**src/rtl/serial_subtractor.sv**
```systemverilog
// serial_subtractor: bit-serial WIDTH-bit subtractor computing a - b - bin,
// one bit per clock, LSB first, through a single full-subtractor cell with a
// registered borrow. Operands load on an accepted start; diff/borrow_out are
// loaded only at completion and flagged by a one-cycle done pulse.
//
// Optional feature macro: SERIAL_SUB_SIGNED_OVF_EN
//   defined   -> adds output ovf, the signed (two's complement) overflow flag
//                of a - b, loaded together with diff.
//   undefined -> ovf port and logic are absent.
module serial_subtractor #(
    parameter int WIDTH = 8
) (
    input  logic             clk,
    input  logic             rst_n,
    input  logic             start,
    input  logic [WIDTH-1:0] a,
    input  logic [WIDTH-1:0] b,
    input  logic             bin,
    output logic             busy,
    output logic             done,
    output logic [WIDTH-1:0] diff,
`ifdef SERIAL_SUB_SIGNED_OVF_EN
    output logic             borrow_out,
    output logic             ovf
`else
    output logic             borrow_out
`endif
);

    localparam int CW = $clog2(WIDTH);
    localparam logic [CW-1:0] LAST_BIT = CW'(WIDTH - 1);

    typedef enum logic {
        IDLE = 1'b0,
        RUN  = 1'b1
    } state_t;

    state_t           state_reg, state_next;
    logic [WIDTH-1:0] a_sh_reg;
    logic [WIDTH-1:0] b_sh_reg;
    logic [WIDTH-1:0] res_sh_reg;
    logic [WIDTH-1:0] res_next;
    logic             br_reg;
    logic             br_next;
    logic             d_bit;
    logic [CW-1:0]    cnt_reg;
    logic             load;
    logic             last;

    // Full-subtractor cell on the current LSBs; the result register fills from
    // the MSB so that after WIDTH shifts bit 0 sits at the LSB.
    always_comb begin
        d_bit    = a_sh_reg[0] ^ b_sh_reg[0] ^ br_reg;
        br_next  = (~a_sh_reg[0] & b_sh_reg[0]) | (~(a_sh_reg[0] ^ b_sh_reg[0]) & br_reg);
        res_next = {d_bit, res_sh_reg[WIDTH-1:1]};
    end

    // State register.
    always_ff @(posedge clk or negedge rst_n) begin
        if (!rst_n) begin
            state_reg <= IDLE;
        end else begin
            state_reg <= state_next;
        end
    end

    // Next-state logic: accept start only when idle, finish on the last bit.
    always_comb begin
        state_next = state_reg;
        load       = 1'b0;
        last       = 1'b0;
        case (state_reg)
            IDLE: begin
                if (start) begin
                    load       = 1'b1;
                    state_next = RUN;
                end
            end
            RUN: begin
                if (cnt_reg == LAST_BIT) begin
                    last       = 1'b1;
                    state_next = IDLE;
                end
            end
            default: state_next = IDLE;
        endcase
    end

    assign busy = (state_reg == RUN);

    // Datapath: operand shift registers, result shift register, borrow flop, bit counter.
    always_ff @(posedge clk or negedge rst_n) begin
        if (!rst_n) begin
            a_sh_reg   <= '0;
            b_sh_reg   <= '0;
            res_sh_reg <= '0;
            br_reg     <= 1'b0;
            cnt_reg    <= '0;
        end else if (load) begin
            a_sh_reg <= a;
            b_sh_reg <= b;
            br_reg   <= bin;
            cnt_reg  <= '0;
        end else if (state_reg == RUN) begin
            a_sh_reg   <= a_sh_reg >> 1;
            b_sh_reg   <= b_sh_reg >> 1;
            res_sh_reg <= res_next;
            br_reg     <= br_next;
            // Hold at the last index rather than wrapping.
            if (!last) begin
                cnt_reg <= cnt_reg + CW'(1);
            end
        end
    end

    // Output registers: updated only at completion so partial results never show.
    always_ff @(posedge clk or negedge rst_n) begin
        if (!rst_n) begin
            done       <= 1'b0;
            diff       <= '0;
            borrow_out <= 1'b0;
        end else begin
            done <= last;
            if (last) begin
                diff       <= res_next;
                borrow_out <= br_next;
            end
        end
    end

`ifdef SERIAL_SUB_SIGNED_OVF_EN
    // Signed overflow: on the last bit the operand LSBs hold the original MSBs
    // and d_bit is the MSB of the new difference.
    always_ff @(posedge clk or negedge rst_n) begin
        if (!rst_n) begin
            ovf <= 1'b0;
        end else if (last) begin
            ovf <= (a_sh_reg[0] ^ b_sh_reg[0]) & (a_sh_reg[0] ^ d_bit);
        end
    end
`endif

endmodule

```
**config.mk**
```make
export PLATFORM = asap7
export DESIGN_NAME = serial_subtractor
export DESIGN_NICKNAME = d
export VERILOG_FILES = /design/src/rtl/serial_subtractor.sv
export SDC_FILE = /design/constraint.sdc
export NUM_CORES = 1
export LEC_CHECK = 0
export BUFFER_PORTS_ARGS = -buffer_cell BUFx2_ASAP7_75t_R
export CAP_MARGIN = 40
export CORE_ASPECT_RATIO = 1.25
export CORE_MARGIN = 2.5
export CORE_UTILIZATION = 40
export CORNER = TC
export CTS_CLUSTER_DIAMETER = 15
export DETAILED_ROUTE_END_ITERATION = 6
export GPL_ROUTABILITY_DRIVEN = 0
export HOLD_SLACK_MARGIN = 12.0
export PLACE_DENSITY_LB_ADDON = 0.08
export SLEW_MARGIN = 0
export SYNTH_ARGS = -nofsm -noshare
export SYNTH_HDL_FRONTEND = slang
export SYNTH_SLANG_ARGS = --single-unit
```
**constraint.sdc**
```tcl
# times in ps, capacitances in fF
create_clock -name clk -period 290 [get_ports clk]
set_clock_uncertainty 15 [all_clocks]
set_input_delay 58 -clock clk [delete_from_list [all_inputs] [get_ports clk]]
set_output_delay 58 -clock clk [all_outputs]
set_load 5 [all_outputs]
```
### Word-level counts from Yosys, hierarchy flattened

Cells that the tools add are included.

* logic and storage cells: 39
* register bits after elaboration: 39
* input bits: 20

* equality and inequality tests: 2
* bitwise gates (word level): 9
* reduce and logical (&&, ||, !) cells: 3
* mux-type cells: 15
* $add $sub $neg: 1

Operators with widths (count)
* $mux W8: 4
* $mux W3: 3
* $mux W1: 7
* $not A1 Y1: 4
* $reduce_and A2 Y1: 2
* $add A3 B1 Y3 const B: 1
* $eq A3 B3 Y1 const B: 1
* $and A1 B1 Y1: 2
* $ne A2 B2 Y1 const B: 1
* $pmux W1 S2: 1
* $reduce_bool A2 Y1: 1
* $xor A1 B1 Y1: 2
* $or A1 B1 Y1: 1

### Logic depth before layout (Yosys ltp)

Gate-level depths: netlist of run 1.

* word-level depth: 6
* depth in mapped cells: 5

### Least setup slack after synthesis of run 1

Ideal clock, no wire load.

* kind: reg-to-reg
* start: register cnt_reg[1]
* end: register borrow_out
* setup slack: 68.6 ps
* library setup time: 25.4 ps
* arrival time: 181.0 ps
* stages on the path, launching flop included: 5
* period minus slack after synthesis: 221.4 ps
* required time: 249.6 ps
* cells stage by stage: DFFASRHQNx1 -> OR4x1 -> BUFx6f -> AND2x2 -> AOI21x1

* word-level cells in the longest chain between the ends: 3

Ends and longest elaborated chain
* start, declared: line 46 `logic [CW-1:0] cnt_reg;`
* start signal, assigned: line 111 `cnt_reg <= cnt_reg + CW'(1);`
* $eq A3 B3 Y1: line 80 `if (cnt_reg == LAST_BIT) begin`
* $mux W1: line 80
* $mux W1: line 72 `case (state_reg)`
* end signal, assigned: line 126 `borrow_out <= br_next;`
* end, declared: line 26 `output logic borrow_out`

No other way between the ends.
A chain may end at the register's enable or synchronous reset.

### Worst setup path in the final report of run 1

* start: register cnt_reg[0]
* end: register diff[2]

* word-level cells in the longest chain between the ends: 3

Ends and longest elaborated chain
* $eq A3 B3 Y1: line 80
* $mux W1: line 80
* $mux W1: line 72
* named net last: line 48 `logic last;`
* end signal, assigned: line 125 `diff <= res_next;`
* end, declared: line 21 `output logic [WIDTH-1:0] diff,`

The timed path passes the listed nets, and every way through them passes these cells.

==> results.toml, run 1 <==
[status]
status = "completed"

[synthesis]
synth_cells = 165
ys_seq_area_share_pct = 55.47
synth_largest_area_cell = "DFFASRHQNx1"
yosysWarnings = 1
synth_area_leaders = "DFFASRHQNx1 55%, NAND2x1 7.7%, AOI21x1 7.6%"
avgSynthCellArea_um2 = 0.1574
synth_most_common_cell = "DFFASRHQNx1"
synth-main-ff-cell = "DFFASRHQNx1"
synth_top_area_share_pct = 55.47
syn-cell-area_um2 = 25.97
synth.distinct_cells = 20
ys_async_sr_fraction_pct = 100.0
synth-seq-cells = 38
synthTopCellsByCount = "38 x DFFASRHQNx1, 23 x NAND2x1, 22 x INVx1"

[pwr]
p_leak_nw = 19.49
power_frac_comb_pct = 45.5
p_switching_mw = 0.2740
power_frac_seq_pct = 43.7
clkPwrFrac_pct = 10.8
swShare_pct = 38.03
internal-power_mw = 0.4465
ir_drop_v = 0.004186
powerDensity_nw_per_um2 = 22570

[cts]
clk_latency_ps = 52
clk_path_buf_depth = 2
cts.sinks = 38
cts_tree = "built"
cts.clk_slew.worst_paths_ps = 34
htree_levels = 2
cts_resized = 0
cts_root_buf = "BUFx2"
cts_buffers = 5

[finish]
final_util_pct = 51.85
antenna_cells = 0
nets = 256
stdcell_area_um2 = 31.93
drive_above_1_share_pct = 36.75
syn2layout_area_growth_pct = 22.96
instances_no_fill = 298
nFillCells = 337

[die]
coreArea_um2 = 61.59
die_h_um = 14.01
start_util_pct = 42.16
die_area_um2 = 171.0
rows = 32
boundaryPins = 31
dieWidth_um = 12.21

[grt]
grt_max_degree = 39
grt_usage_pct = 3.491
grt_pass1_vias = 1575
grt_overflow_total = 0
grt_pass1_wl_um = 775

[sta]
finalMaxSlewViolations = 0
tightestPinTransition_ps = 170.3
finalSetupTns_ps = 0
slew_headroom_pct = 46.78
fin_crit_ps = 256.1
rsz0062_at_grt = "false"
hold_viol = 0
fin_crit_sh_pct = 88.31
fmax_ghz = 3.905
setup_viol = 0

[routing]
firstDrtPassIters = 4
drt-total-wl_um = 476
drt-initial-drc-count = 61
drc = 0
vias = 1661
vias_per_cell = 5.574
avgRoutedWirePerCell_um = 1.597
ant_nets = 0

[placed_design]
post-place-cells = 291
portBuffers = 30
dpl_cell_area_um2 = 31.32
dp_hpwl_um = 358.1

[critical_path]
worstPathRequired_ps = 311
cp_cell_sequence = "OR4x1, INVx2, OA21x2"
worst_path_max_delay_cell = "DFFASRHQNx1"
critPathMaxStageDelay_ps = 83
path_max_fanout = 11
start_kind = "register"
path_class = "reg -> reg"
cp.arrival_ps = 277
critPathCaptureType = "register"

[run]
maxCapViolations = 0

[min_path]
hold_class = "in -> reg"
[cell families (layout without fill, tap and decap cells)]
group | after synthesis | after routing | share of synthesized area [%]
AO/OA/AOI/OAI | 56 | 56 | 24.09
flip-flops | 38 | 38 | 55.47
AND/OR/NAND/NOR | 36 | 36 | 12.18
buffers and inverters | 33 | 65 | 7.299
adder cells (fa/ha/maj) | 1 | 1 | 0.7861
other | 1 | 38 | 0.1684
[worst paths after layout]
path	from	endpoint	slack, ps	cells past startpoint
worst min-delay path	b[7]	b_sh_reg[7]	16	2
worst min register to register	a_sh_reg[3]	a_sh_reg[2]	36	1
worst max-delay path	cnt_reg[0]	diff[2]	34	3
min in group asynchronous	rst_n	res_sh_reg[2]	18	1
max in group asynchronous	rst_n	br_reg	206	1
worst max register to register	cnt_reg[0]	diff[2]	34	3
[critical path, delay by kind of cell (launching register included)]
| kind | cells | cell delay, ps |
|---|---|---|
| AOI/OAI and AO/OA | 1 | 30 |
| DFF | 1 | 83 |
| and+or+nand+nor | 1 | 71 |
| buffers and inverters | 1 | 39 |
[cell usage in the layout (no fill, tap or decap), types with 2 or more instances in the layout]
cell / instances
INVx1: 22
OAI21x1: 3
OR2x2: 6
TIEHIx1: 38
DFFASRHQNx1: 38
BUFx6f: 2
BUFx2: 36
NAND2x1: 23
AOI21x1: 17
AND2x2: 4
OA21x2: 15
AO21x1: 2
BUFx3: 3
OA211x2: 17
[per-layer routing]
| metal | share of wire, % | track usage (%) | up-vias | wire length, um |
|---|---|---|---|---|
| M1 | - | - | 636 | - |
| M2 | 36 | 6.950 | 937 | 172 |
| M3 | 46 | 6.340 | 66 | 219 |
| M4 | 13 | 2.390 | 22 | 63 |
| M5 | 4.0 | 1.561 | 0 | 19 |
| M6 | 0 | 0 | 0 | 0 |
| M7 | 0 | 0 | - | 0 |
[power groups by stage]
stage | logic, mW | clock network [mW] | registers (mW)
floorplan | 0.282 | 0 | 0.317
global placement | 0.327 | 0 | 0.321
detailed placement | 0.332 | 0 | 0.321
CTS | 0.332 | 0.0781 | 0.316
global route | 0.348 | 0.0824 | 0.320
finish | 0.328 | 0.0775 | 0.315
[per-stage QoR]
stage	setup slack (ps)	power (mW)	hold slack, ps
after CTS	32.99	0.7264	14.47
final	33.89	0.7206	15.93
after global routing	23.04	0.7506	12.16
after detailed placement	40.43	0.6533	41.27
after floorplan	68.62	0.5987	21.84
after global placement	46.17	0.6482	40.28
[layout make-up]
class / count / area [um2] / area share, %
flip-flops and latches: 38 / 14.41 / 45.11
multi-input cells: 93 / 9.623 / 30.14
repair buffers: 36 / 2.814 / 8.813
well taps: 64 / 1.866 / 5.845
tie cells: 38 / 1.662 / 5.205
inverters: 23 / 1.021 / 3.196
clock buffers: 6 / 0.5395 / 1.689
[timing repair]
item,4_1_cts,5_1_grt
hold buffers,0,1
setup buffers,0,0
hold endpoints to repair,0,1
(Power assumes the default switching activity.)
==> run 2, diff against run 1 <==
==> constraint.sdc (replaced) <==
# times in ps, capacitances in fF
create_clock -name clk -period 320 [get_ports clk]
set_clock_uncertainty 15 [all_clocks]
set_input_delay 16 -clock clk [delete_from_list [all_inputs] [get_ports clk]]
set_output_delay 16 -clock clk [all_outputs]
set_load 5 [all_outputs]
==> results.toml, run 2 (synthesis gave the netlist of run 1 again) <==
[grt]
grt_pass1_wl_um = 851
grt_pass1_vias = 1829
grt_usage_pct = 3.793
grt_max_degree = 39
grt_overflow_total = 0

[sta]
rsz0062_at_grt = "false"
timing.hold.ws_ps = 13.64
setup_ws_ps = 26.09
fmax_ghz = 3.402
fin_crit_ps = 293.9
hold_viol = 0
setup_viol = 0
fin_crit_sh_pct = 91.85
finalMaxSlewViolations = 0
finalSetupTns_ps = 0
slew_headroom_pct = 41.99
tightestPinTransition_ps = 185.6

[status]
status = "completed"

[finish]
final_cell_mix = "95 x BUFx2, 38 x DFFASRHQNx1, 38 x TIEHIx1"
layout_commonest_cell = "BUFx2"
antenna_cells = 0
drive_above_1_share_pct = 49.32
nets = 313
nFillCells = 357
syn2layout_area_growth_pct = 38.41
final_util_pct = 58.36
instances_no_fill = 356

[cts]
clk_latency_ps = 52
cts.sinks = 38
cts.clk_slew.worst_paths_ps = 35
cts_resized = 0
clk_path_buf_depth = 2
cts_root_buf = "BUFx2"
htree_levels = 2
cts_buffers = 5
cts_tree = "built"

[die]
die_area_um2 = 171.0
rows = 32
start_util_pct = 42.16
die_h_um = 14.01
boundaryPins = 31
coreArea_um2 = 61.59
dieWidth_um = 12.21

[run]
maxCapViolations = 0

[routing]
drt-initial-drc-count = 28
vias_per_cell = 5.348
avgRoutedWirePerCell_um = 1.461
firstDrtPassIters = 2
ant_nets = 0
drc = 0
vias = 1904
drt-total-wl_um = 520

[critical_path]
critPathCaptureType = "output pin"
path_max_fanout = 15
worstPathRequired_ps = 289
cp.arrival_ps = 263
path_class = "reg -> out"
start_kind = "register"

[min_path]
hold_class = "in -> async"

[pwr]
p_leak_nw = 23.54
powerDensity_nw_per_um2 = 18610
ir_drop_v = 0.003831

[placed_design]
post-place-cells = 290
portBuffers = 30
dp_slack_ps = 66.56
dp_hpwl_um = 376.2
==> run 2: layout make-up <==
| class | instances | area [um2] | area share, % |
|---|---|---|---|
| timing repair buffer | 93 | 6.838 | 19.03 |
| clock inverter | 1 | 0.08748 | 0.2434 |
| clock buffer | 6 | 0.4374 | 1.217 |
| tie | 38 | 1.662 | 4.625 |
| sequential | 38 | 14.41 | 40.08 |
| tap | 64 | 1.866 | 5.193 |
| inverter | 23 | 1.021 | 2.840 |
| multi-input combinational | 93 | 9.623 | 26.77 |
==> run 2: per-stage QoR <==
| stage | power (mW) | area [um2] |
|---|---|---|
| 5_1_grt | 0.6970 | 35.94 |
| 2_1_floorplan | 0.5426 | 27.59 |
| 4_1_cts | 0.6747 | 35.87 |
| 3_5_place_dp | 0.5911 | 31.11 |
| 3_3_place_gp | 0.5845 | 31.11 |
| 6_report | 0.6690 | 35.94 |
==> run 2: worst max-delay path: stages, from the launching register on <==
cell	delay [ps]
DFFASRHQNx1	75
INVx1	41
BUFx3	48
BUFx2	40
==> run 2: worst paths after layout <==
path,depth (start not counted),from,to,slack (ps)
min reg2reg,1,a_sh_reg[3],a_sh_reg[2],36
max reg2reg,3,cnt_reg[1],diff[2],61
min in group clk,6,bin,br_reg,14
max in group asynchronous,4,rst_n,res_sh_reg[2],224
min,4,rst_n,res_sh_reg[3],14
max,3,busy,busy,26
==> run 2: what timing repair did <==
item	in CTS	in global routing
hold buffers	58	1
setup buffers	0	0
hold endpoints to repair	56	1
==> run 2: metal layers <==
| layer | vias up | GRT usage (%) | routed length (um) | part of all wire, % |
|---|---|---|---|---|
| M3 | 57 | 8.049 | 266 | 51 |
| M5 | 0 | 1.301 | 19 | 3.7 |
| M4 | 18 | 2.205 | 47 | 9.0 |
| M6 | 0 | 0 | 0 | 0 |
| M2 | 1078 | 6.893 | 187 | 36 |
| M7 | - | 0 | 0 | 0 |
| M1 | 751 | - | - | - |
==> run 2: power by group <==
group | internal, mW | leakage, nW | switching (mW)
combinational | 0.150 | 16.1 | 0.164
clock | 0.0206 | 0.512 | 0.0459
sequential | 0.242 | 6.93 | 0.0470
==> run 3, diff against run 2 <==
==> constraint.sdc (replaced) <==
# times in ps, capacitances in fF
create_clock -name clk -period 320 [get_ports clk]
set_clock_uncertainty 15 [all_clocks]
set_input_delay 48 -clock clk [delete_from_list [all_inputs] [get_ports clk]]
set_output_delay 48 -clock clk [all_outputs]
set_load 5 [all_outputs]
==> results.toml, run 3 (synthesis gave the netlist of run 1 again) <==
[status]
status = "completed"

[grt]
busiest_layer = "M3"
use_m3_pct = 7.150
use_m2_pct = 6.923
grt_usage_pct = 3.678
grt_max_degree = 39
grt_pass1_wl_um = 821
m4_usage_pct = 2.692
grt_overflow_total = 0
grt_pass1_vias = 1726

[cts]
cts.sinks = 38
clk_path_buf_depth = 2
cts.clk_slew.worst_paths_ps = 34
cts_buffers = 5
cts_root_buf = "BUFx2"
clk_latency_ps = 53
cts_resized = 0
cts_tree = "built"
htree_levels = 2

[routing]
dr_wl_m3_um = 241
drt-initial-drc-count = 86
ant_nets = 0
wl_m2_um = 168
vias_per_cell = 5.413
wl_m4_um = 60
avgRoutedWirePerCell_um = 1.564
vias = 1689
drt-total-wl_um = 488
firstDrtPassIters = 3
drc = 0

[critical_path]
cp.arrival_ps = 218
crit_start = "busy"
start_kind = "register"
regToRegStartpoint = "cnt_reg[1]"
critPathCaptureType = "output pin"
worstPathRequired_ps = 257
path_class = "reg -> out"
path_max_fanout = 9

[sta]
hold_viol = 0
tightestPinTransition_ps = 171.9
setup_viol = 0
fin_crit_ps = 281.4
fmax_ghz = 3.554
fin_crit_sh_pct = 87.93
finalSetupTns_ps = 0
rsz0062_at_grt = "false"
slew_headroom_pct = 46.27
finalMaxSlewViolations = 0

[die]
rows = 32
die_area_um2 = 171.0
coreArea_um2 = 61.59
start_util_pct = 42.16
boundaryPins = 31
die_h_um = 14.01
dieWidth_um = 12.21

[finish]
layout_commonest_cell = "BUFx2"
stdcell_area_um2 = 32.95
syn2layout_area_growth_pct = 26.89
drive_above_1_share_pct = 40.32
final_cell_mix = "50 x BUFx2, 38 x DFFASRHQNx1, 38 x TIEHIx1"
nets = 268
antenna_cells = 0
nFillCells = 350

[pwr]
ir_drop_v = 0.003079
powerDensity_nw_per_um2 = 20360
p_leak_nw = 20.44

[placed_design]
dpl_cell_area_um2 = 31.11
portBuffers = 30
dp_hpwl_um = 375.2

[min_path]
hold_class = "in -> reg"
min_from = "bin"

[run]
maxCapViolations = 0
==> run 3: cell count changes in the layout (fill, tap and decap cells not counted), sizes merged <==
cell,delta
BUF,-43
INV,-1
==> run 3: final timing paths <==
check                           endpoint  slack, ps  cells after the start
min in group asynchronous  res_sh_reg[2]         18                      2
hold reg to reg              a_sh_reg[2]         35                      1
max in group asynchronous  res_sh_reg[3]        231                      2
hold / removal                    br_reg         15                      4
setup / recovery                    busy         39                      2
setup reg to reg                 diff[2]         61                      3
==> run 3: repair_timing <==
| item | in CTS | in global routing |
|---|---|---|
| hold buffers | 7 | 7 |
| setup endpoints to repair | 0 | 0 |
| hold endpoints to repair | 44 | 7 |
| setup buffers | 0 | 0 |
==> run 3: routing by layer <==
metal	vias up	part of all wire (%)
M6	0	0
M4	16	12
M1	662	-
M2	942	34
M3	69	49
M7	-	0
M5	0	3.5
==> run 3: worst max-delay path: stages (launching register included) <==
cell and delay [ps]:
DFFASRHQNx1 76, INVx1 46, BUFx2 43
==> run 3: stage by stage <==
stage	worst slack [ps]	hold WS (ps)	instances	utilization (%)	power, mW
floorplan	98.62	11.84	202	-	0.5426
global placement	72.16	39.96	290	50.52	0.5848
detailed placement	65.65	41.02	290	50.52	0.5902
CTS	34.01	12.50	305	52.68	0.6760
global route	26.96	12.27	312	53.50	0.6996
finish	38.64	14.73	312	53.50	0.6708
==> run 3: where the power goes <==
group	switching [mW]	internal [mW]
logic	0.159	0.136
clock network	0.0451	0.0424
registers	0.0470	0.242
==> run 3: layout make-up <==
type                            count  area (um2)  share of cell area [%]
Sequential cell                    38       14.41                   43.72
Tie cell                           38       1.662                   5.044
Tap cell                           64       1.866                   5.664
Timing Repair Buffer               48       3.558                   10.80
Multi-Input combinational cell     93       9.623                   29.20
Clock buffer                        8      0.8165                   2.478
Inverter                           23       1.021                   3.097
